Note: the PDK is modified. The flow below ran on IHP SG13G2 with a modified .lib file, in which the cells' delays, pin capacitances and power were randomly rescaled. The results are therefore not those of the original IHP SG13G2. The other PDK files (.lef, .gds, wire RC) are unchanged.

--- config.mk ---
export PLATFORM = ihp-sg13g2
export DESIGN_NAME = perf_event_counter_bank_flat
export DESIGN_NICKNAME = d
export VERILOG_FILES = /design/src/rtl/perf_event_counter_bank_if.sv /design/src/rtl/perf_event_counter_bank.sv /design/src/flat_wrapper.sv
export SDC_FILE = /design/constraint.sdc
export NUM_CORES = 1
export LEC_CHECK = 0
export ABC_AREA = 1
export BUFFER_PORTS_ARGS = -buffer_cell sg13g2_buf_2
export CORE_ASPECT_RATIO = 0.5
export CORE_UTILIZATION = 65
export DETAILED_ROUTE_END_ITERATION = 10
export LIB_FILES = /design/modified/sg13g2_stdcell_typ_1p20V_25C.lib
export PLACE_DENSITY_LB_ADDON = 0.1
export SYNTH_ARGS = -nofsm -noshare
export SYNTH_HDL_FRONTEND = slang
export SYNTH_SLANG_ARGS = --single-unit
--- constraint.sdc ---
create_clock -name clk -period 13.6 [get_ports clk]
set_input_delay 2.72 -clock clk [delete_from_list [all_inputs] [get_ports clk]]
set_output_delay 2.72 -clock clk [all_outputs]
set_load 0.01 [all_outputs]
--- src/rtl/perf_event_counter_bank_if.sv ---
// Control, event and read-port bundle for perf_event_counter_bank.
// master drives events/requests and receives counts; slave is the counter bank.
interface perf_event_counter_bank_if #(
  parameter int NUM_CH = 6,
  parameter int CNT_W  = 32
);
  localparam int SEL_W = $clog2(NUM_CH + 1);

  logic              en;
  logic              clr;
  logic              halt;
  logic [NUM_CH-1:0] event_in;
  logic              snap_req;
  logic              rd_en;
  logic [SEL_W-1:0]  rd_sel;
  logic              rd_shadow;
  logic [CNT_W-1:0]  rd_data;
  logic              rd_valid;
  logic [NUM_CH:0]   ovf;
  logic [CNT_W-1:0]  cycle_count;
  logic              halted;
  logic              snap_done;

  modport master (
    output en, clr, halt, event_in, snap_req, rd_en, rd_sel, rd_shadow,
    input  rd_data, rd_valid, ovf, cycle_count, halted, snap_done
  );

  modport slave (
    input  en, clr, halt, event_in, snap_req, rd_en, rd_sel, rd_shadow,
    output rd_data, rd_valid, ovf, cycle_count, halted, snap_done
  );
endinterface

--- src/rtl/perf_event_counter_bank.sv ---
// NUM_CH event counters plus a cycle counter, with halt freeze, snapshot shadow bank and read port.
// Read latency 1 cycle; no backpressure, one read accepted per cycle, snapshots acknowledged next cycle.
module perf_event_counter_bank #(
  parameter int NUM_CH   = 6,
  parameter int CNT_W    = 32,
  parameter int SAT_MODE = 0
) (
  input logic clk,
  input logic rst,
  perf_event_counter_bank_if.slave bus
);
  localparam int SEL_W = $clog2(NUM_CH + 1);
  localparam int NCNT  = NUM_CH + 1;
  localparam logic [SEL_W-1:0] CYC_SEL = SEL_W'(NUM_CH);

  logic [CNT_W-1:0] liveCnt   [NCNT];
  logic [CNT_W-1:0] shadowCnt [NCNT];
  logic [NCNT-1:0]  incVec;
  logic [NCNT-1:0]  ovfReg;
  logic             cntActive;
  logic             haltedReg;
  logic             snapDoneReg;
  logic [CNT_W-1:0] rdMux;
  logic [CNT_W-1:0] rdDataReg;
  logic             rdValidReg;

  assign cntActive = bus.en & ~haltedReg;
  // Top bit of the increment vector is the cycle counter.
  assign incVec    = cntActive ? {1'b1, bus.event_in} : '0;

  always_ff @(posedge clk or negedge rst) begin
    if (!rst) begin
      for (int i = 0; i < NCNT; i++) liveCnt[i] <= '0;
      ovfReg <= '0;
    end else if (bus.clr) begin
      for (int i = 0; i < NCNT; i++) liveCnt[i] <= '0;
      ovfReg <= '0;
    end else begin
      for (int i = 0; i < NCNT; i++) begin
        if (incVec[i]) begin
          if (&liveCnt[i]) begin
            ovfReg[i]  <= 1'b1;
            liveCnt[i] <= (SAT_MODE != 0) ? liveCnt[i] : '0;
          end else begin
            liveCnt[i] <= liveCnt[i] + CNT_W'(1);
          end
        end
      end
    end
  end

  // Shadow captures the pre-increment live value.
  always_ff @(posedge clk or negedge rst) begin
    if (!rst) begin
      for (int i = 0; i < NCNT; i++) shadowCnt[i] <= '0;
    end else if (bus.clr) begin
      for (int i = 0; i < NCNT; i++) shadowCnt[i] <= '0;
    end else if (bus.snap_req) begin
      for (int i = 0; i < NCNT; i++) shadowCnt[i] <= liveCnt[i];
    end
  end

  always_ff @(posedge clk or negedge rst) begin
    if (!rst) begin
      haltedReg   <= 1'b0;
      snapDoneReg <= 1'b0;
    end else begin
      snapDoneReg <= bus.snap_req & ~bus.clr;
      if (bus.clr)
        haltedReg <= 1'b0;
      else if (bus.halt && cntActive)
        haltedReg <= 1'b1;
    end
  end

  always_comb begin
    rdMux = '0;
    if (bus.rd_sel <= CYC_SEL)
      rdMux = bus.rd_shadow ? shadowCnt[bus.rd_sel] : liveCnt[bus.rd_sel];
  end

  // Read path ignores clr so a same-cycle read returns the pre-clear value.
  always_ff @(posedge clk or negedge rst) begin
    if (!rst) begin
      rdDataReg  <= '0;
      rdValidReg <= 1'b0;
    end else begin
      rdValidReg <= bus.rd_en;
      if (bus.rd_en)
        rdDataReg <= rdMux;
    end
  end

  assign bus.rd_data     = rdDataReg;
  assign bus.rd_valid    = rdValidReg;
  assign bus.ovf         = ovfReg;
  assign bus.cycle_count = liveCnt[NUM_CH];
  assign bus.halted      = haltedReg;
  assign bus.snap_done   = snapDoneReg;
endmodule

--- src/flat_wrapper.sv ---
// flat-port wrapper written by rule: the top's interface ports become plain ports
module perf_event_counter_bank_flat 
#(
  parameter int NUM_CH   = 6,
  parameter int CNT_W    = 32,
  parameter int SAT_MODE = 0
)
  (clk, rst, bus_en, bus_clr, bus_halt, bus_event_in, bus_snap_req, bus_rd_en, bus_rd_sel, bus_rd_shadow, bus_rd_data, bus_rd_valid, bus_ovf, bus_cycle_count, bus_halted, bus_snap_done);
  perf_event_counter_bank_if #(.NUM_CH(NUM_CH), .CNT_W(CNT_W)) bus_i ();
  input logic clk;
  input logic rst;
  input wire logic [$bits(bus_i.en)-1:0] bus_en;
  input wire logic [$bits(bus_i.clr)-1:0] bus_clr;
  input wire logic [$bits(bus_i.halt)-1:0] bus_halt;
  input wire logic [$bits(bus_i.event_in)-1:0] bus_event_in;
  input wire logic [$bits(bus_i.snap_req)-1:0] bus_snap_req;
  input wire logic [$bits(bus_i.rd_en)-1:0] bus_rd_en;
  input wire logic [$bits(bus_i.rd_sel)-1:0] bus_rd_sel;
  input wire logic [$bits(bus_i.rd_shadow)-1:0] bus_rd_shadow;
  output wire logic [$bits(bus_i.rd_data)-1:0] bus_rd_data;
  output wire logic [$bits(bus_i.rd_valid)-1:0] bus_rd_valid;
  output wire logic [$bits(bus_i.ovf)-1:0] bus_ovf;
  output wire logic [$bits(bus_i.cycle_count)-1:0] bus_cycle_count;
  output wire logic [$bits(bus_i.halted)-1:0] bus_halted;
  output wire logic [$bits(bus_i.snap_done)-1:0] bus_snap_done;
  assign bus_i.en = bus_en;
  assign bus_i.clr = bus_clr;
  assign bus_i.halt = bus_halt;
  assign bus_i.event_in = bus_event_in;
  assign bus_i.snap_req = bus_snap_req;
  assign bus_i.rd_en = bus_rd_en;
  assign bus_i.rd_sel = bus_rd_sel;
  assign bus_i.rd_shadow = bus_rd_shadow;
  assign bus_rd_data = bus_i.rd_data;
  assign bus_rd_valid = bus_i.rd_valid;
  assign bus_ovf = bus_i.ovf;
  assign bus_cycle_count = bus_i.cycle_count;
  assign bus_halted = bus_i.halted;
  assign bus_snap_done = bus_i.snap_done;
  perf_event_counter_bank #(.NUM_CH(NUM_CH), .CNT_W(CNT_W), .SAT_MODE(SAT_MODE)) u_core (.clk(clk), .rst(rst), .bus(bus_i));
endmodule
--- ihp-sg13g2_excerpts/config.mk ---
# Some lines of ihp-sg13g2/config.mk
# A value set with ?= is a default, which the design's own settings replace.
export DONT_USE_CELLS += \
sg13g2_lgcp_1 \
sg13g2_sighold \
sg13g2_slgcp_1 \
sg13g2_dfrbp_2
export IO_PLACER_V ?= Metal2
export IO_PLACER_H ?= Metal3
export MIN_ROUTING_LAYER    ?= Metal2
export MAX_ROUTING_LAYER    ?= Metal5
--- ihp-sg13g2_excerpts/tech.lef ---
# Some lines of ihp-sg13g2/lef/sg13g2_tech.lef
LAYER Metal2
  TYPE ROUTING ;
  DIRECTION VERTICAL ;
  PITCH 0.48 ;
  WIDTH 0.20 ;
END Metal2
LAYER Metal3
  TYPE ROUTING ;
  DIRECTION HORIZONTAL ;
  PITCH 0.42 ;
  WIDTH 0.20 ;
END Metal3
LAYER Metal4
  TYPE ROUTING ;
  DIRECTION VERTICAL ;
  PITCH 0.48 ;
  WIDTH 0.20 ;
END Metal4
LAYER Metal5
  TYPE ROUTING ;
  DIRECTION HORIZONTAL ;
  PITCH 0.42 ;
  WIDTH 0.20 ;
END Metal5
# Some lines of ihp-sg13g2/lef/sg13g2_stdcell.lef
SITE CoreSite
  CLASS CORE ;
  SIZE 0.48 BY 3.78 ;
END CoreSite
--- ihp-sg13g2_excerpts/setRC.tcl ---
# Some lines of ihp-sg13g2/setRC.tcl
# Resistance in kohm and capacitance in pF, per um of wire. Final timing uses extracted values instead.
set_layer_rc -layer Metal2 -resistance 2.53519E-03 -capacitance 1.69121E-04
set_layer_rc -layer Metal3 -resistance 1.54329E-03 -capacitance 1.82832E-04
set_layer_rc -layer Metal4 -resistance 6.31424E-04 -capacitance 1.66454E-04
set_layer_rc -layer Metal5 -resistance 6.84051E-04 -capacitance 8.57431E-05
set_wire_rc -signal -resistance 2.07259E-03 -capacitance 1.73072E-04
set_wire_rc -clock -resistance 2.48603E-03 -capacitance 1.44812E-04
--- ihp-sg13g2_excerpts/modified/cells.lib ---
/* modified .lib: these are not the original PDK's values */
/* Excerpt of the modified library that the flow read. Cells: for some kinds of gate, the type with
   the most instances after synthesis of the first run. It also covers part of the worst setup path
   after layout of the first run. Delay tables are given for some arcs of that path, cut to the rows
   and columns near its slews and loads. Of an arc's conditions, only those that set its delay on
   the path are kept. The other tables are samples, cut to their first index points. Other cells,
   attributes and tables are omitted. */
/* /design/modified/sg13g2_stdcell_typ_1p20V_25C.lib (modified) */
library (sg13g2_stdcell_typ_1p20V_25C) {
  delay_model : table_lookup;
  capacitive_load_unit (1,pf);
  leakage_power_unit : "1pW";
  time_unit : "1ns";
  voltage_unit : "1V";
  nom_voltage : 1.2;
  power_lut_template (POWER_7x7ds1) {
    variable_1 : input_transition_time;
    variable_2 : total_output_net_capacitance;
  }
  lu_table_template (TIMING_DELAY_7x7ds1) {
    variable_1 : input_net_transition;
    variable_2 : total_output_net_capacitance;
  }
  power_lut_template (passive_POWER_7x1ds1) {
    variable_1 : input_transition_time;
  }
  cell (sg13g2_a21oi_1) {
    area : 9.072;
    cell_leakage_power : 80.1339;
    pin (Y) {
      direction : "output";
      function : "!((A1*A2)+B1)";
      timing () {
        related_pin : "B1";
        timing_sense : negative_unate;
        timing_type : combinational;
        when : "(A1 * !A2)";
        cell_rise (TIMING_DELAY_7x7ds1) {
          index_1 ("0.0186, 0.0966, 0.174");
          index_2 ("0.001, 0.0234");
          values ( \
            "0.0526596, 0.21168", \
            "0.0850543, 0.253612", \
            "0.104795, 0.2936" \
          );
        }
      }
    }
    pin (A1) {
      direction : "input";
      capacitance : 0.00322489;
      rise_capacitance : 0.00319493;
      fall_capacitance : 0.00325485;
    }
    pin (A2) {
      direction : "input";
      capacitance : 0.00326295;
      rise_capacitance : 0.00331253;
      fall_capacitance : 0.00321338;
    }
    pin (B1) {
      direction : "input";
      capacitance : 0.00307977;
      rise_capacitance : 0.00315522;
      fall_capacitance : 0.00300434;
    }
  }
  cell (sg13g2_and3_1) {
    area : 12.7008;
    cell_leakage_power : 159.862;
    pin (X) {
      direction : "output";
      function : "(A*B*C)";
      timing () {
        related_pin : "A";
        timing_sense : positive_unate;
        timing_type : combinational;
        cell_rise (TIMING_DELAY_7x7ds1) {
          index_1 ("0.0186, 0.0966, 0.174");
          index_2 ("0.001, 0.0234");
          values ( \
            "0.145639, 0.268123", \
            "0.197154, 0.320465", \
            "0.234655, 0.360453" \
          );
        }
      }
    }
    pin (A) {
      direction : "input";
      capacitance : 0.00342322;
      rise_capacitance : 0.00341361;
      fall_capacitance : 0.00343282;
    }
    pin (B) {
      direction : "input";
      capacitance : 0.00339445;
      rise_capacitance : 0.00345132;
      fall_capacitance : 0.00333759;
    }
    pin (C) {
      direction : "input";
      capacitance : 0.00340535;
      rise_capacitance : 0.00347842;
      fall_capacitance : 0.00333227;
    }
  }
  cell (sg13g2_buf_1) {
    area : 7.2576;
    cell_leakage_power : 72.8092;
    pin (X) {
      direction : "output";
      function : "A";
      timing () {
        related_pin : "A";
        timing_sense : positive_unate;
        timing_type : combinational;
        cell_fall (TIMING_DELAY_7x7ds1) {
          index_1 ("0.174, 0.3294, 0.6408");
          index_2 ("0.0234, 0.039, 0.0648, 0.108");
          values ( \
            "0.279523, 0.339473, 0.437957, 0.602033", \
            "0.332747, 0.392534, 0.491127, 0.655258", \
            "0.405735, 0.465582, 0.563941, 0.727499" \
          );
        }
      }
    }
    pin (A) {
      direction : "input";
      capacitance : 0.00212759;
      rise_capacitance : 0.00215517;
      fall_capacitance : 0.00210001;
    }
  }
  cell (sg13g2_buf_2) {
    area : 9.072;
    pin (X) {
      direction : "output";
      function : "A";
      timing () {
        related_pin : "A";
        timing_sense : positive_unate;
        timing_type : combinational;
        cell_rise (TIMING_DELAY_7x7ds1) {
          index_1 ("0.0186, 0.0966");
          index_2 ("0.001, 0.0468");
          values ( \
            "0.0958768, 0.215805", \
            "0.159899, 0.281676" \
          );
        }
      }
    }
    pin (A) {
      direction : "input";
      capacitance : 0.0024621;
      rise_capacitance : 0.00250322;
      fall_capacitance : 0.00242099;
    }
  }
  cell (sg13g2_dfrbpq_1) {
    area : 48.9888;
    cell_leakage_power : 546.252;
    pin (Q) {
      direction : "output";
      function : "IQ";
      timing () {
        related_pin : "CLK";
        timing_sense : non_unate;
        timing_type : rising_edge;
        cell_rise (TIMING_DELAY_7x7ds1) {
          index_1 ("0.0186, 0.0966, 0.174");
          index_2 ("0.001, 0.0234, 0.039");
          values ( \
            "0.286051, 0.405447, 0.484716", \
            "0.354806, 0.475255, 0.554735", \
            "0.40178, 0.522008, 0.601468" \
          );
        }
      }
    }
    pin (CLK) {
      direction : "input";
      capacitance : 0.00321283;
      rise_capacitance : 0.00344445;
      fall_capacitance : 0.00294261;
      internal_power () {
        rise_power (passive_POWER_7x1ds1) {
          index_1 ("0.0186, 0.0966");
          values ( \
            "0.0122619, 0.0118332" \
          );
        }
      }
    }
    pin (D) {
      direction : "input";
      capacitance : 0.00164676;
      rise_capacitance : 0.00163505;
      fall_capacitance : 0.00165848;
    }
    pin (RESET_B) {
      direction : "input";
      capacitance : 0.00590053;
      rise_capacitance : 0.00591204;
      fall_capacitance : 0.00589092;
    }
    ff (IQ,IQN) {
      clear : "RESET_B'";
      clocked_on : "CLK";
      next_state : "D";
    }
  }
  cell (sg13g2_inv_1) {
    area : 5.4432;
    cell_leakage_power : 71.1936;
    pin (Y) {
      direction : "output";
      function : "!(A)";
      timing () {
        related_pin : "A";
        timing_sense : negative_unate;
        timing_type : combinational;
        cell_rise (TIMING_DELAY_7x7ds1) {
          index_1 ("0.174, 0.3294, 0.6408");
          index_2 ("0.001, 0.0234");
          values ( \
            "0.0994132, 0.32367", \
            "0.123514, 0.428305", \
            "0.151796, 0.580265" \
          );
        }
      }
    }
    pin (A) {
      direction : "input";
      capacitance : 0.00272408;
      rise_capacitance : 0.00277324;
      fall_capacitance : 0.00267492;
    }
  }
  cell (sg13g2_mux2_1) {
    area : 18.144;
    cell_leakage_power : 226.632;
    pin (X) {
      direction : "output";
      function : "(!S*A0)+(S*A1)";
      timing () {
        related_pin : "A0";
        timing_sense : positive_unate;
        timing_type : combinational;
        cell_rise (TIMING_DELAY_7x7ds1) {
          index_1 ("0.0186, 0.0966");
          index_2 ("0.001, 0.0234");
          values ( \
            "0.136084, 0.257728", \
            "0.197257, 0.319473" \
          );
        }
      }
    }
    pin (A0) {
      direction : "input";
      capacitance : 0.00250249;
      rise_capacitance : 0.00254071;
      fall_capacitance : 0.00246427;
    }
    pin (A1) {
      direction : "input";
      capacitance : 0.00259615;
      rise_capacitance : 0.00263421;
      fall_capacitance : 0.00255809;
    }
    pin (S) {
      direction : "input";
      capacitance : 0.00454528;
      rise_capacitance : 0.00458693;
      fall_capacitance : 0.00450363;
    }
  }
  cell (sg13g2_nand2_1) {
    area : 7.2576;
    cell_leakage_power : 60.1217;
    pin (Y) {
      direction : "output";
      function : "!(A*B)";
      timing () {
        related_pin : "A";
        timing_sense : negative_unate;
        timing_type : combinational;
        cell_fall (TIMING_DELAY_7x7ds1) {
          index_1 ("0.174, 0.3294, 0.6408");
          index_2 ("0.001, 0.0234");
          values ( \
            "0.114444, 0.350085", \
            "0.145001, 0.44745", \
            "0.188334, 0.591121" \
          );
        }
      }
      internal_power () {
        related_pin : "B";
        rise_power (POWER_7x7ds1) {
          index_1 ("0.0186, 0.0966");
          index_2 ("0.001, 0.0234");
          values ( \
            "0.00187979, 0.00202197", \
            "0.00173278, 0.00189078" \
          );
        }
      }
    }
    pin (A) {
      direction : "input";
      capacitance : 0.00328996;
      rise_capacitance : 0.00333751;
      fall_capacitance : 0.00324241;
    }
    pin (B) {
      direction : "input";
      capacitance : 0.00339506;
      rise_capacitance : 0.00352947;
      fall_capacitance : 0.00326063;
    }
  }
  cell (sg13g2_nand4_1) {
    area : 10.8864;
    pin (Y) {
      direction : "output";
      function : "!(A*B*C*D)";
      timing () {
        related_pin : "B";
        timing_sense : negative_unate;
        timing_type : combinational;
        cell_fall (TIMING_DELAY_7x7ds1) {
          index_1 ("0.3294, 0.6408");
          index_2 ("0.001, 0.0234");
          values ( \
            "0.247372, 0.638281", \
            "0.312593, 0.797774" \
          );
        }
      }
    }
    pin (A) {
      direction : "input";
      capacitance : 0.00327297;
      rise_capacitance : 0.00330882;
      fall_capacitance : 0.00323712;
    }
    pin (B) {
      direction : "input";
      capacitance : 0.00343179;
      rise_capacitance : 0.00354196;
      fall_capacitance : 0.00332161;
    }
    pin (C) {
      direction : "input";
      capacitance : 0.00345314;
      rise_capacitance : 0.0035778;
      fall_capacitance : 0.00332848;
    }
    pin (D) {
      direction : "input";
      capacitance : 0.00341925;
      rise_capacitance : 0.00355825;
      fall_capacitance : 0.00328026;
    }
  }
  cell (sg13g2_nor2_1) {
    area : 7.2576;
    cell_leakage_power : 103.654;
    pin (Y) {
      direction : "output";
      function : "!(A+B)";
    }
    pin (A) {
      direction : "input";
      capacitance : 0.00297987;
      rise_capacitance : 0.00295194;
      fall_capacitance : 0.0030078;
    }
    pin (B) {
      direction : "input";
      capacitance : 0.00286068;
      rise_capacitance : 0.00293291;
      fall_capacitance : 0.00278843;
    }
  }
  cell (sg13g2_nor2b_2) {
    area : 12.7008;
    pin (Y) {
      direction : "output";
      function : "!(A+!B_N)";
      timing () {
        related_pin : "A";
        timing_sense : negative_unate;
        timing_type : combinational;
        cell_rise (TIMING_DELAY_7x7ds1) {
          index_1 ("0.174, 0.3294");
          index_2 ("0.001, 0.0468, 0.078");
          values ( \
            "0.119704, 0.457495, 0.635203", \
            "0.147734, 0.569708, 0.765976" \
          );
        }
      }
    }
    pin (A) {
      direction : "input";
      capacitance : 0.00555822;
      rise_capacitance : 0.00571142;
      fall_capacitance : 0.00540502;
    }
    pin (B_N) {
      direction : "input";
      capacitance : 0.00262686;
      rise_capacitance : 0.00267052;
      fall_capacitance : 0.0025832;
    }
  }
  cell (sg13g2_o21ai_1) {
    area : 9.072;
    cell_leakage_power : 127.906;
    pin (Y) {
      direction : "output";
      function : "!((A1+A2)*B1)";
      timing () {
        related_pin : "A1";
        timing_sense : negative_unate;
        timing_type : combinational;
        cell_rise (TIMING_DELAY_7x7ds1) {
          index_1 ("0.0186, 0.0966");
          index_2 ("0.001, 0.0234");
          values ( \
            "0.0875624, 0.292951", \
            "0.124906, 0.335402" \
          );
        }
      }
      internal_power () {
        related_pin : "B1";
        rise_power (POWER_7x7ds1) {
          index_1 ("0.0186, 0.0966, 0.174");
          index_2 ("0.001, 0.0234");
          values ( \
            "0.00155353, 0.00202463", \
            "0.00141284, 0.00180812", \
            "0.00154886, 0.00167542" \
          );
        }
      }
    }
    pin (A1) {
      direction : "input";
      capacitance : 0.00418072;
      rise_capacitance : 0.00429558;
      fall_capacitance : 0.00406586;
    }
    pin (A2) {
      direction : "input";
      capacitance : 0.00414234;
      rise_capacitance : 0.00437415;
      fall_capacitance : 0.00391054;
    }
    pin (B1) {
      direction : "input";
      capacitance : 0.00397994;
      rise_capacitance : 0.00409153;
      fall_capacitance : 0.00386835;
    }
  }
  cell (sg13g2_or4_1) {
    area : 14.5152;
    cell_leakage_power : 122.868;
    pin (X) {
      direction : "output";
      function : "(A+B+C+D)";
      timing () {
        related_pin : "A";
        timing_sense : positive_unate;
        timing_type : combinational;
        cell_rise (TIMING_DELAY_7x7ds1) {
          index_1 ("0.0186, 0.0966");
          index_2 ("0.001, 0.0234");
          values ( \
            "0.113484, 0.230481", \
            "0.185858, 0.302598" \
          );
        }
      }
    }
    pin (A) {
      direction : "input";
      capacitance : 0.00284664;
      rise_capacitance : 0.00286112;
      fall_capacitance : 0.00283215;
    }
    pin (B) {
      direction : "input";
      capacitance : 0.00274687;
      rise_capacitance : 0.00278548;
      fall_capacitance : 0.00270827;
    }
    pin (C) {
      direction : "input";
      capacitance : 0.00271083;
      rise_capacitance : 0.00276691;
      fall_capacitance : 0.00265476;
    }
    pin (D) {
      direction : "input";
      capacitance : 0.00262052;
      rise_capacitance : 0.00273523;
      fall_capacitance : 0.00250581;
    }
  }
}
The following results are with the modified .lib, not the original.
# After elaboration in Yosys (flattened, before gate mapping)
# Index checks and enable logic that the tools add are counted.
[op_classes]
n_bitwise = 5
n_reduce_logical = 31
magnitude_cmp = 2
mux = 43
addsub = 7
[op_table]
columns = ["operator", "count"]
rows = [
  ["$mux W224", 3],
  ["$mux W32", 20],
  ["$add A32 B1 Y32 const B", 7],
  ["$reduce_and A32 Y1", 7],
  ["$bmux W32 S3", 2],
  ["$reduce_bool A2 Y1", 16],
  ["$mux W1", 16],
  ["$mux W7", 2],
  ["$reduce_and A2 Y1", 7],
  ["$ge A4 B4 Y1 const B", 1],
  ["$not A3 Y4", 1],
  ["$le A3 B3 Y1 const B", 1],
  ["$and A1 B1 Y1", 2],
  ["$not A1 Y1", 2],
  ["$logic_and A1 B1 Y1", 1],
]
[word_totals]
out_inout_bits = 74
word_cells = 113
input_bits = 17
register_bits = 490

# Depth between registers and ports, before layout
# Gate-level depths: netlist of the first run.
[logic_depth]
word_depth = 6
depth_mapped = 25
depth_no_buf = 25

# Worst setup path after synthesis of the first run
# No wires, ideal clock.
[synth_timing]
path_type = "input-to-reg"
from = "input port bus_en"
to = "register u_core.liveCnt[56] (netlist name)"
n_path_buf = 1
setup_time_ns = 0.238
arrival_ns = 6.775
path_stages = 23
setup_slack_ns = 6.587
required_time_ns = 13.362
cell_sequence = "nand2_2 > inv_8 > nand2_2 > nor2_2 > nand3_1 > nor2_2 > nand3_1 > buf_2 > nor2_2 > nand3_1 > nor3_2 > and2_1 > nand2_2 > nor2_2 > inv_4 > nor2_2 > nand2_2 > nor2_2 > nand2_2 > nor2_2 > a21oi_1 > o21ai_1 > inv_2"
[synth_between]
elab_chain_len = 3
[synth_lines]
columns = ["element", "line", "source"]
rows = [
  ["start: declaration", "flat_wrapper.sv:12", "input wire logic [$bits(bus_i.en)-1:0] bus_en;"],
  ["$and A1 B1 Y1", "perf_event_counter_bank.sv:27", "assign cntActive = bus.en & ~haltedReg;"],
  ["$mux W7", "perf_event_counter_bank.sv:29", "assign incVec = cntActive ? {1'b1, bus.event_in} : '0;"],
  ["$reduce_bool A2 Y1 (no line)", "n/a", ""],
  ["end signal: indexed assignment", "perf_event_counter_bank.sv:43", "liveCnt[i] <= (SAT_MODE != 0) ? liveCnt[i] : '0;"],
  ["end signal: indexed assignment", "perf_event_counter_bank.sv:45", "liveCnt[i] <= liveCnt[i] + CNT_W'(1);"],
  ["end: declaration", "perf_event_counter_bank.sv:16", "logic [CNT_W-1:0] liveCnt [NCNT];"],
]
# No other way between the ends.
# A chain may end at the register's enable or synchronous reset.

# Final worst setup path of the first run
[layout_timing]
from = "input port bus_en"
to = "register u_core.liveCnt[223] (netlist name)"
# Same word-level chain as after synthesis.

# Use of the excerpt's cells after synthesis of the first run
[synth_cells_by_type]
columns = ["lib_cell", "count", "area_um2"]
rows = [
  ["dfrbpq_1", 490, 24004.5],
  ["o21ai_1", 420, 3810.2],
  ["inv_1", 400, 2177.3],
  ["nand2_1", 392, 2845.0],
  ["a21oi_1", 281, 2549.2],
  ["buf_1", 276, 2003.1],
  ["nor2_1", 256, 1857.9],
  ["nand4_1", 34, 370.1],
  ["buf_2", 17, 154.2],
  ["mux2_1", 13, 235.9],
  ["and3_1", 6, 76.2],
  ["nor2b_2", 2, 25.4],
  ["or4_1", 1, 14.5],
  ["other types (22)", 527, 5908.1],
  ["total", 3115, 46031.8],
]

# Cell delays on the worst setup path of the routed design of the first run
# Loads are pin plus wire capacitance. Wire resistance can move a delay away from a plain table lookup.
[layout_launch]
path_type = "input-to-reg"
port_arrival_ns = 2.7200
[layout_arcs]
columns = ["lib_cell", "arc", "edge_in_out", "input_wire_delay_ns", "input_transition_ns", "load_pF", "arc_delay_ns", "out_arrival_ns"]
rows = [
  ["buf_2", "A to X", "rise to rise", 0.0000, 0.0001, 0.0122, 0.1099, 2.8300],
  ["nand2_2", "B to Y", "rise to fall", 0.0001, 0.0595, 0.0600, 0.3131, 3.1431],
  ["buf_1", "A to X", "fall to fall", 0.0027, 0.3221, 0.0455, 0.4145, 3.5603],
  ["nor2b_2", "A to Y", "fall to rise", 0.0009, 0.2520, 0.0608, 0.5955, 4.1566],
  ["nand4_1", "B to Y", "rise to fall", 0.0038, 0.5514, 0.0130, 0.5403, 4.7007],
  ["nor3_2", "C to Y", "fall to rise", 0.0001, 0.4199, 0.0229, 0.4843, 5.1851],
  ["nand4_1", "A to Y", "rise to fall", 0.0005, 0.4353, 0.0176, 0.5722, 5.7578],
  ["nor3_2", "C to Y", "fall to rise", 0.0004, 0.4908, 0.0120, 0.3712, 6.1295],
  ["nand4_1", "A to Y", "rise to fall", 0.0001, 0.3363, 0.0129, 0.4418, 6.5713],
  ["nor3_2", "C to Y", "fall to rise", 0.0001, 0.3795, 0.0110, 0.3286, 6.9001],
  ["nand4_1", "A to Y", "rise to fall", 0.0000, 0.2972, 0.0263, 0.6512, 7.5513],
  ["nor3_2", "C to Y", "fall to rise", 0.0004, 0.5850, 0.0169, 0.4646, 8.0163],
  ["nand2_1", "A to Y", "rise to fall", 0.0001, 0.4199, 0.0162, 0.3826, 8.3990],
  ["inv_1", "A to Y", "fall to rise", 0.0001, 0.2995, 0.0044, 0.1627, 8.5618],
  ["a21oi_1", "A1 to Y", "rise to fall", 0.0000, 0.1426, 0.0047, 0.1177, 8.6795],
  ["a21oi_1", "B1 to Y", "fall to rise", 0.0000, 0.0795, 0.0042, 0.1013, 8.7809],
]
[layout_path_end]
arrival_ns = 8.7810
required_time_ns = 13.9348
setup_slack_ns = 5.1539

The following results are with the modified .lib, not the original.
==> metrics.cfg, run 1 <==
[floorplanning]
start_util_pct=66.1
dieWidth_um=411
ios=91
rows=49
tap-cell-count=0
core_area_sq_um=69600
die_h_um=223
die_area_sq_um=91800

[cells_and_area]
fin_nets=3307
insertedDiodeCount=0
final_common_cell=dfrbpq_1
final_cell_mix=490 x dfrbpq_1, 420 x o21ai_1, 400 x inv_1
area_delta_synth_final_pct=8.76
drive_gt1_share_pct=7.32
final_area_sq_um=50100

[synthesis]
synth_seq_cells=490
syn_inst=3115
syn-num-nets=3132
synth_area_sq_um=46000
ys_types=35
syn_area_per_cell_sq_um=14.8
yosysWarnings=1
yosysSeqAreaShare_pct=52.1

[route]
drt-metal2-wl_um=48200
drt_pass1_iterations=5
metal3WireLength_um=54200
dr_total_vias=22600
vias_per_cell=6.86
wl_metal4_um=4720
wire_per_inst_um=32.8
drtIter0Drc=1649
drcViolationCount=0
wl_um=108000
postRouteAntennaNets=0

[timing]
setup_viol=0
finalSetupTns_ns=0
skew_ns=0.0108
hold_viol=0
drv_fanout=1
slew-limit-headroom_pct=54.0
fmax_mhz=118
finalMaxSlewViolations=0
period_minus_slack_ns=8.45
worstMarginPinSlew_ns=1.15
finalCritPeriodShare_pct=62.1
rsz0062_at_grt=no

[clock_tree]
cts_sinks=490
cts_tree=built
cts_root_buffer=buf_16
cts_resized=0
clock_latency_ns=0.60
cts_setup_buffers=0
hold_buffers=0
clock_path_buffers=3
clk_pin_slew_ns=0.04
htreeDepth=4
cts_made_buffers=79

[power]
p_leak_nw=1140
power_w=0.00401
irDropWorstVdd_uv=5110
power_density_nw_per_um2=80.1

[setup_path]
cp_data_arrival_time_ns=8.78
path_depth=16
critPathBufInv=3
crit_family=simple AND/OR/NAND/NOR gates
cp_cell_sequence=buf_2 -> nand2_2 -> buf_1 -> nor2b_2 -> nand4_1 -> nor3_2 -> nand4_1 -> nor3_2 -> nand4_1 -> nor3_2 -> nand4_1 -> nor3_2 -> nand2_1 -> inv_1 -> a21oi_1 -> a21oi_1
critPathLaunchType=input port
critPathRequiredTime_ns=13.93
crit_slowest_cell=nand4_1
path_class=in -> reg
r2r_end=u_core.liveCnt[223]$_DFFE_PN0P_
startpoint=bus_en
slowest_delay_ns=0.65
timing.rr.start=u_core.bus.halted$_DFFE_PN0P_
ff2ff_path_depth=16
endpoint_kind=register
crit_fanout=8
r2r_slack_ns=6.95

[hold_path]
whs_path_depth=2
hold_path_end=u_core.bus.ovf[4]$_DFFE_PN0P_
hold_start=u_core.bus.ovf[4]$_DFFE_PN0P_
hold_class=reg -> reg

[global_routing]
grt_pass1_vias=22200
antenna_found_initial=0
grt_max_degree=17
grt_overflow=0
grt_pass1_wl_um=160000
grtUsageTotal_pct=15.0

[place]
post_dp_cell_area_sq_um=46400
hpwl_um=84800
numPortBuffers=90
gp_congestion=0.525

[run_status]
violations=fanout limit
status=finished, violations left

[job]
maxCapViolations=0

worst max path at each step:
stage / endpoint
6_report: u_core.liveCnt[223]$_DFFE_PN0P_
5_1_grt: u_core.liveCnt[223]$_DFFE_PN0P_
4_1_cts: u_core.liveCnt[223]$_DFFE_PN0P_
3_5_place_dp: u_core.liveCnt[223]$_DFFE_PN0P_
3_3_place_gp: u_core.liveCnt[223]$_DFFE_PN0P_
2_1_floorplan: u_core.liveCnt[56]$_DFFE_PN0P_
metrics by stage:
step	std cells	setup WS, ns	hold WS (ns)	util, %
6_report	3291	5.15	0.552	71.9
3_5_place_dp	3209	4.60	0.519	66.6
5_1_grt	3291	4.53	0.581	71.9
3_3_place_gp	3209	4.94	0.509	66.6
2_1_floorplan	3115	6.59	0.508	-
4_1_cts	3291	5.28	0.546	71.9
flip-flops by register name (all words and copies together) (netlist names):
name and count:
u_core.shadowCnt 224, u_core.bus.rd_valid 1, u_core.bus.halted 1, u_core.bus.ovf 7, u_core.bus.rd_data 32, u_core.bus.snap_done 1
u_core.bus.cycle_count 32, u_core.liveCnt 192
cell families (layout without fill, tap and decap cells):
group	count (synthesis)	after routing	share of synthesized area, %
AND/OR/NAND/NOR	1031	1031	18.4
multiplexers	13	13	0.512
flip-flops	490	490	52.1
buffers and inverters	731	907	11.1
AO/OA/AOI/OAI	850	850	17.8
routing by layer:
| metal | up-vias | share of wire (%) | track usage [%] |
|---|---|---|---|
| Metal1 | 11000 | - | - |
| Metal5 | - | 0.74 | 0.286 |
| Metal2 | 10700 | 45 | 33.0 |
| Metal3 | 857 | 50 | 27.1 |
| Metal4 | 39 | 4.4 | 0.189 |
final cells by class:
| type | count | area, sq um |
|---|---|---|
| Clock inverter | 1 | 18.1 |
| Fill cell | 3159 | 19500 |
| Timing Repair Buffer | 411 | 3150 |
| Sequential cell | 490 | 24000 |
| Clock buffer | 81 | 3670 |
| Multi-Input combinational cell | 1894 | 16900 |
| Inverter | 414 | 2300 |
cell usage after synthesis:
library cell	n	share of area (%)
nor2_1	256	4.0
inv_4	3	0.071
nor2_2	23	0.54
buf_16	5	0.49
nand2b_2	1	0.032
nand2b_1	53	1.0
or4_1	1	0.032
nor2b_2	2	0.055
nand3_1	97	1.9
inv_8	1	0.039
nor4_2	1	0.047
nand3b_1	5	0.14
a221oi_1	59	1.9
nor3_2	9	0.32
dfrbpq_1	490	52
nor3_1	103	2.0
nand2_1	392	6.2
nor2b_1	5	0.099
buf_1	276	4.4
and3_1	6	0.17
inv_1	400	4.7
nand4_1	34	0.80
buf_8	16	0.82
mux2_1	13	0.51
buf_2	17	0.34
a21oi_1	281	5.5
inv_2	10	0.16
and2_1	6	0.12
nor4_1	17	0.40
nand2_2	19	0.45
buf_4	3	0.095
a22oi_1	84	2.0
a21o_1	6	0.17
or2_1	1	0.020
o21ai_1	420	8.3
power breakdown:
| part | internal [W] | total (W) | switching (W) |
|---|---|---|---|
| combinational | 0.0000497 | 0.000179 | 0.000129 |
| sequential | 0.00217 | 0.00218 | 0.0000100 |
| clock | 0.00118 | 0.00165 | 0.000462 |
tightest hold or removal path: stages (launching register included):
cell	delay, ns
dfrbpq_1	0.34
a21oi_1	0.07
nor2_1	0.08
Note: power is estimated with default switching activity, not from simulation.
==> inputs of run 2 (changes only) <==
- CORE_UTILIZATION: 65 -> 56
- clock period: 13.6 -> 7.45 ns (I/O delays scaled with it)
The following results are with the modified .lib, not the original.
==> run 2 against run 1 <==
Compared with the run above: the run still ends with fanout limit unresolved; clock power rose by 82%; sequential share of layout area fell by 0.21 points; cell count rose by 0.79%; non-clock buffer count rose by 26; critical path depth rose by 8; final area rose by 0.43%; combinational power rose by 87%; sequential power rose by 83%; register-to-register slack got worse by 5.6 ns; routed wire length rose by 4.0%; global-route usage fell by 1.4 points; via count fell by 1.7%; largest power group unchanged.
==> metrics.cfg, run 2 (synthesis results as in run 1) <==
[timing]
period_minus_slack_ns=6.69
skew_ns=0.0105
rsz0062_at_grt=no
hold_viol=0
finalSetupTns_ns=0
drv_fanout=1
slew-limit-headroom_pct=61.2
fmax_mhz=149
finalCritPeriodShare_pct=89.8
worstMarginPinSlew_ns=0.974
setup_viol=0
finalMaxSlewViolations=0

[cells_and_area]
regMostFlops=u_core.shadowCnt
largest_register_ffs=224
final_common_cell=dfrbpq_1
final_cell_mix=490 x dfrbpq_1, 420 x o21ai_1, 400 x inv_1
insertedDiodeCount=0
drive_gt1_share_pct=7.48
top_regs=u_core.shadowCnt x224, u_core.liveCnt x192
fin_nets=3333
final_core_util_pct=62.0
fill_cells=4263
area_delta_synth_final_pct=9.23

[run_status]
violations=fanout limit
status=finished, violations left

[global_routing]
grt_overflow=0
grt_pass1_wl_um=167000
grt_max_degree=17
grtUsageTotal_pct=13.6
antenna_found_initial=0
grt_pass1_vias=22700

[route]
wl_um=112000
dr_total_vias=22200
postRouteAntennaNets=0
wire_per_inst_um=33.8
vias_per_cell=6.69
drt_pass1_iterations=5
drcViolationCount=0
drtIter0Drc=1527

[power]
irDropWorstVdd_uv=3180
seq_power_share_pct=54.4
p_leak_nw=1580
p_int_w=0.00622
power_density_nw_per_um2=146
switchingPower_w=0.00111
netSwitchingFraction_pct=15.1
combPwrFrac_pct=4.6
power_w=0.00733
clkPwrFrac_pct=41.1

[clock_tree]
cts_sinks=490
clk_pin_slew_ns=0.05
cts_setup_buffers=0
clock_latency_ns=0.59
cts_tree=built
htreeDepth=4
cts_root_buffer=buf_16
hold_buffers=0
clock_path_buffers=3
cts_resized=0
cts_made_buffers=79

[place]
hpwl_um=89500
gp_congestion=0.515
numPortBuffers=90

[setup_path]
critPathRequiredTime_ns=7.81
path_class=in -> reg
endpoint_kind=register
cp_cell_sequence=buf_2 -> nand2_2 -> inv_8 -> nand2_2 -> nor2_2 -> nand2_2 -> nor2_1 -> nand2_2 -> nor2_2 -> nand2_2 -> nor2_1 -> nand2_2 -> nor2_2 -> nand2_2 -> nor2_2 -> nand2b_2 -> nor2_2 -> nand2_2 -> nor2_2 -> nand2_2 -> nor2_2 -> inv_4 -> o21ai_1 -> and3_1
crit_top_cell=nand2_2
crit_fanout=8
critPathLaunchType=input port
crit_slowest_cell=nand2_2
slowest_delay_ns=0.35
cp_data_arrival_time_ns=7.06

[job]
maxCapViolations=0

[floorplanning]
dieWidth_um=440
rows=53
core_area_sq_um=81200
ios=91
die_h_um=238
start_util_pct=56.7
die_area_sq_um=105000
tap-cell-count=0

[hold_path]
hold_class=reg -> reg

==> run 2: cell types whose count changed in the layout (fill, tap and decap cells not counted), sizes merged <==
cell	delta
buf	+26
==> run 2: worst paths after layout <==
kind                                                from                          endpoint  slack [ns]  cells after the start
setup / recovery                                  bus_en   u_core.liveCnt[186]$_DFFE_PN0P_        0.76                     24
hold / removal             u_core.bus.ovf[4]$_DFFE_PN0P_     u_core.bus.ovf[4]$_DFFE_PN0P_        0.54                      2
setup reg to reg           u_core.bus.halted$_DFFE_PN0P_   u_core.liveCnt[186]$_DFFE_PN0P_        1.33                     24
hold reg to reg            u_core.bus.ovf[4]$_DFFE_PN0P_     u_core.bus.ovf[4]$_DFFE_PN0P_        0.54                      2
max in group asynchronous                            rst  u_core.shadowCnt[88]$_DFFE_PN0P_        3.72                      5
min in group asynchronous                            rst   u_core.liveCnt[142]$_DFFE_PN0P_        1.72                      2
==> run 2: critical path, delay by kind of cell <==
family / cells / cell delay, ns
buffers and inverters: 3 / 0.54
AOI/OAI and AO/OA: 1 / 0.15
and+or+nand+nor: 20 / 4.87
==> run 2: layer usage <==
metal | global-route usage, % | routed length, um
Metal3 | 24.9 | 56700
Metal2 | 29.2 | 50400
Metal5 | 0.573 | 1470
Metal4 | 0.108 | 3730
==> run 2: layout make-up <==
cell class	instances	area, sq um	area share (%)
Clock buffer	81	3670	7.31
Clock inverter	1	18.1	0.0361
Inverter	414	2300	4.58
Multi-Input combinational cell	1894	16900	33.7
Sequential cell	490	24000	47.7
Timing Repair Buffer	437	3360	6.69
==> run 2: power groups by stage <==
stage,clock network [W],registers (W),logic (W)
after detailed placement,0,0.00404,0.000328
after floorplan,0,0.00404,0.000169
after CTS,0.00301,0.00399,0.000329
after global routing,0.00311,0.00399,0.000360
final,0.00301,0.00399,0.000335
after global placement,0,0.00404,0.000326
==> run 2: per-stage QoR <==
step / area [sq um] / hold WS, ns / cells / setup WS (ns)
2_1_floorplan: 46000 / 0.508 / 3115 / 1.67
4_1_cts: 50300 / 0.543 / 3317 / 0.899
3_3_place_gp: 46600 / 0.501 / 3235 / 0.504
5_1_grt: 50300 / 0.582 / 3317 / 0.142
6_report: 50300 / 0.538 / 3317 / 0.758
3_5_place_dp: 46600 / 0.515 / 3235 / 0.256
==> inputs of run 3 (changes only) <==
==> constraint.sdc (replaced) <==
create_clock -name clk -period 7.45 [get_ports clk]
set_input_delay 0.3725 -clock clk [delete_from_list [all_inputs] [get_ports clk]]
set_output_delay 0.3725 -clock clk [all_outputs]
set_load 0.01 [all_outputs]
The following results are with the modified .lib, not the original.
==> run 3 against run 2 <==
Compared with the run above: the run still ends with fanout limit unresolved; sequential power hardly changed; cell count is 0.75% lower; clock-buffer cell count stayed put; combinational power is 1% lower; largest cell class unchanged; highest routed layer unchanged.
==> metrics.cfg, run 3 (synthesis results as in run 1) <==
[clock_tree]
clock_latency_ns=0.60
cts_root_buffer=buf_16
cts_resized=0
hold_buffers=0
cts_tree=built
cts_sinks=490
cts_made_buffers=79
clock_path_buffers=3
htreeDepth=4
clk_pin_slew_ns=0.05
cts_setup_buffers=0

[global_routing]
grt_pass1_vias=22500
grt_max_degree=17
antenna_found_initial=0
grtUsageTotal_pct=13.7
grt_overflow=0
grt_pass1_wl_um=167000

[cells_and_area]
final_common_cell=dfrbpq_1
seqCellArea_sq_um=24000
area_delta_synth_final_pct=8.80
fill_cells=4209
drive_gt1_share_pct=7.47
largest_register_ffs=224
final_cell_mix=490 x dfrbpq_1, 420 x o21ai_1, 400 x inv_1
insertedDiodeCount=0
final_area_sq_um=50100
multiInputGateArea_sq_um=16900
regMostFlops=u_core.shadowCnt
fin_nets=3308
top_regs=u_core.shadowCnt x224, u_core.liveCnt x192

[timing]
finalSetupTns_ns=0
setup_viol=0
period_minus_slack_ns=6.36
finalMaxSlewViolations=0
fmax_mhz=157
finalCritPeriodShare_pct=85.4
hold_viol=0
finalWorstSetupSlack_ns=1.09
rsz0062_at_grt=no
slew-limit-headroom_pct=56.7
drv_fanout=1
worstMarginPinSlew_ns=1.08
skew_ns=0.0167

[route]
drt_pass1_iterations=5
dr_total_vias=22400
drcViolationCount=0
wl_um=112000
vias_per_cell=6.79
wire_per_inst_um=34.0
drtIter0Drc=1775
postRouteAntennaNets=0

[setup_path]
cp_data_arrival_time_ns=6.65
critPathLaunchType=register
critPathRequiredTime_ns=7.73
crit_fanout=8
path_class=reg -> reg
endpoint_kind=register

[place]
hpwl_um=89000
gp_congestion=0.546
post_dp_cell_area_sq_um=46400
numPortBuffers=90
dpl_worst_slack_ns=1.17

[run_status]
status=finished, violations left
violations=fanout limit

[floorplanning]
die_h_um=238
tap-cell-count=0
ios=91
die_area_sq_um=105000
rows=53
start_util_pct=56.7
dieWidth_um=440
core_area_sq_um=81200

[power]
p_leak_nw=1590
power_density_nw_per_um2=147
irDropWorstVdd_uv=5260

[job]
maxCapViolations=0

[hold_path]
hold_class=in -> reg

run 3: cell types whose count changed in the layout (fill, tap and decap cells not counted):
cell / before / now
buf_1: 340 / 317
buf_8: 1 / 0
buf_2: 96 / 95
run 3: per-stage QoR:
step | hold WS (ns) | instances | utilization, % | power (W)
finish | 0.0904 | 3292 | 61.7 | 0.00734
global route | 0.0293 | 3292 | 61.7 | 0.00746
CTS | 0.0317 | 3292 | 61.7 | 0.00732
detailed placement | 0.534 | 3210 | 57.2 | 0.00437
global placement | 0.532 | 3210 | 57.2 | 0.00436
floorplan | 0.431 | 3115 | - | 0.00421
run 3: report_power, final:
part	total (W)	switching, W	internal [W]
Combinational	0.000331	0.000240	0.0000912
Sequential	0.00399	0.0000167	0.00397
Clock	0.00302	0.000863	0.00216
Total	0.00734	0.00112	0.00622
run 3: cell type report:
cell class,instances,area share (%)
flip-flops and latches,490,47.9
multi-input cells,1894,33.8
clock buffers,81,7.34
repair buffers,412,6.31
inverters,414,4.59
clock inverters,1,0.0362
run 3: critical path, stage by stage, from the launching register on:
cell and delay, ns:
dfrbpq_1 0.37, inv_4 0.08, nand2_2 0.36, inv_8 0.34, nand2_1 0.61, inv_2 0.53, nor2_1 0.47, inv_1 0.56
nand2_1 0.26, inv_1 0.24, nand2_1 0.20, nor2_1 0.33, inv_1 0.20, nor3_1 0.43, nand2_1 0.27, nor2_1 0.42
a21oi_1 0.19, nor3_1 0.20
run 3: per-layer routing:
metal / vias up / global-route usage, % / wire length [um]
Metal1: 11000 / - / -
Metal4: 36 / 0.307 / 4220
Metal5: - / 0.238 / 880
Metal2: 10600 / 29.2 / 49900
Metal3: 752 / 25.1 / 56900
run 3: final timing paths:
path / from / to / cells after the start / slack, ns
worst min register to register: u_core.shadowCnt[171]$_DFFE_PN0P_ / u_core.shadowCnt[171]$_DFFE_PN0P_ / 2 / 0.56
min in group asynchronous: rst / u_core.liveCnt[112]$_DFFE_PN0P_ / 1 / 0.36
worst min-delay path: bus_halt / u_core.bus.halted$_DFFE_PN0P_ / 3 / 0.09
max in group asynchronous: rst / u_core.shadowCnt[204]$_DFFE_PN0P_ / 6 / 4.48
worst max-delay path: u_core.bus.halted$_DFFE_PN0P_ / u_core.liveCnt[112]$_DFFE_PN0P_ / 17 / 1.09
worst max register to register: u_core.bus.halted$_DFFE_PN0P_ / u_core.liveCnt[112]$_DFFE_PN0P_ / 17 / 1.09
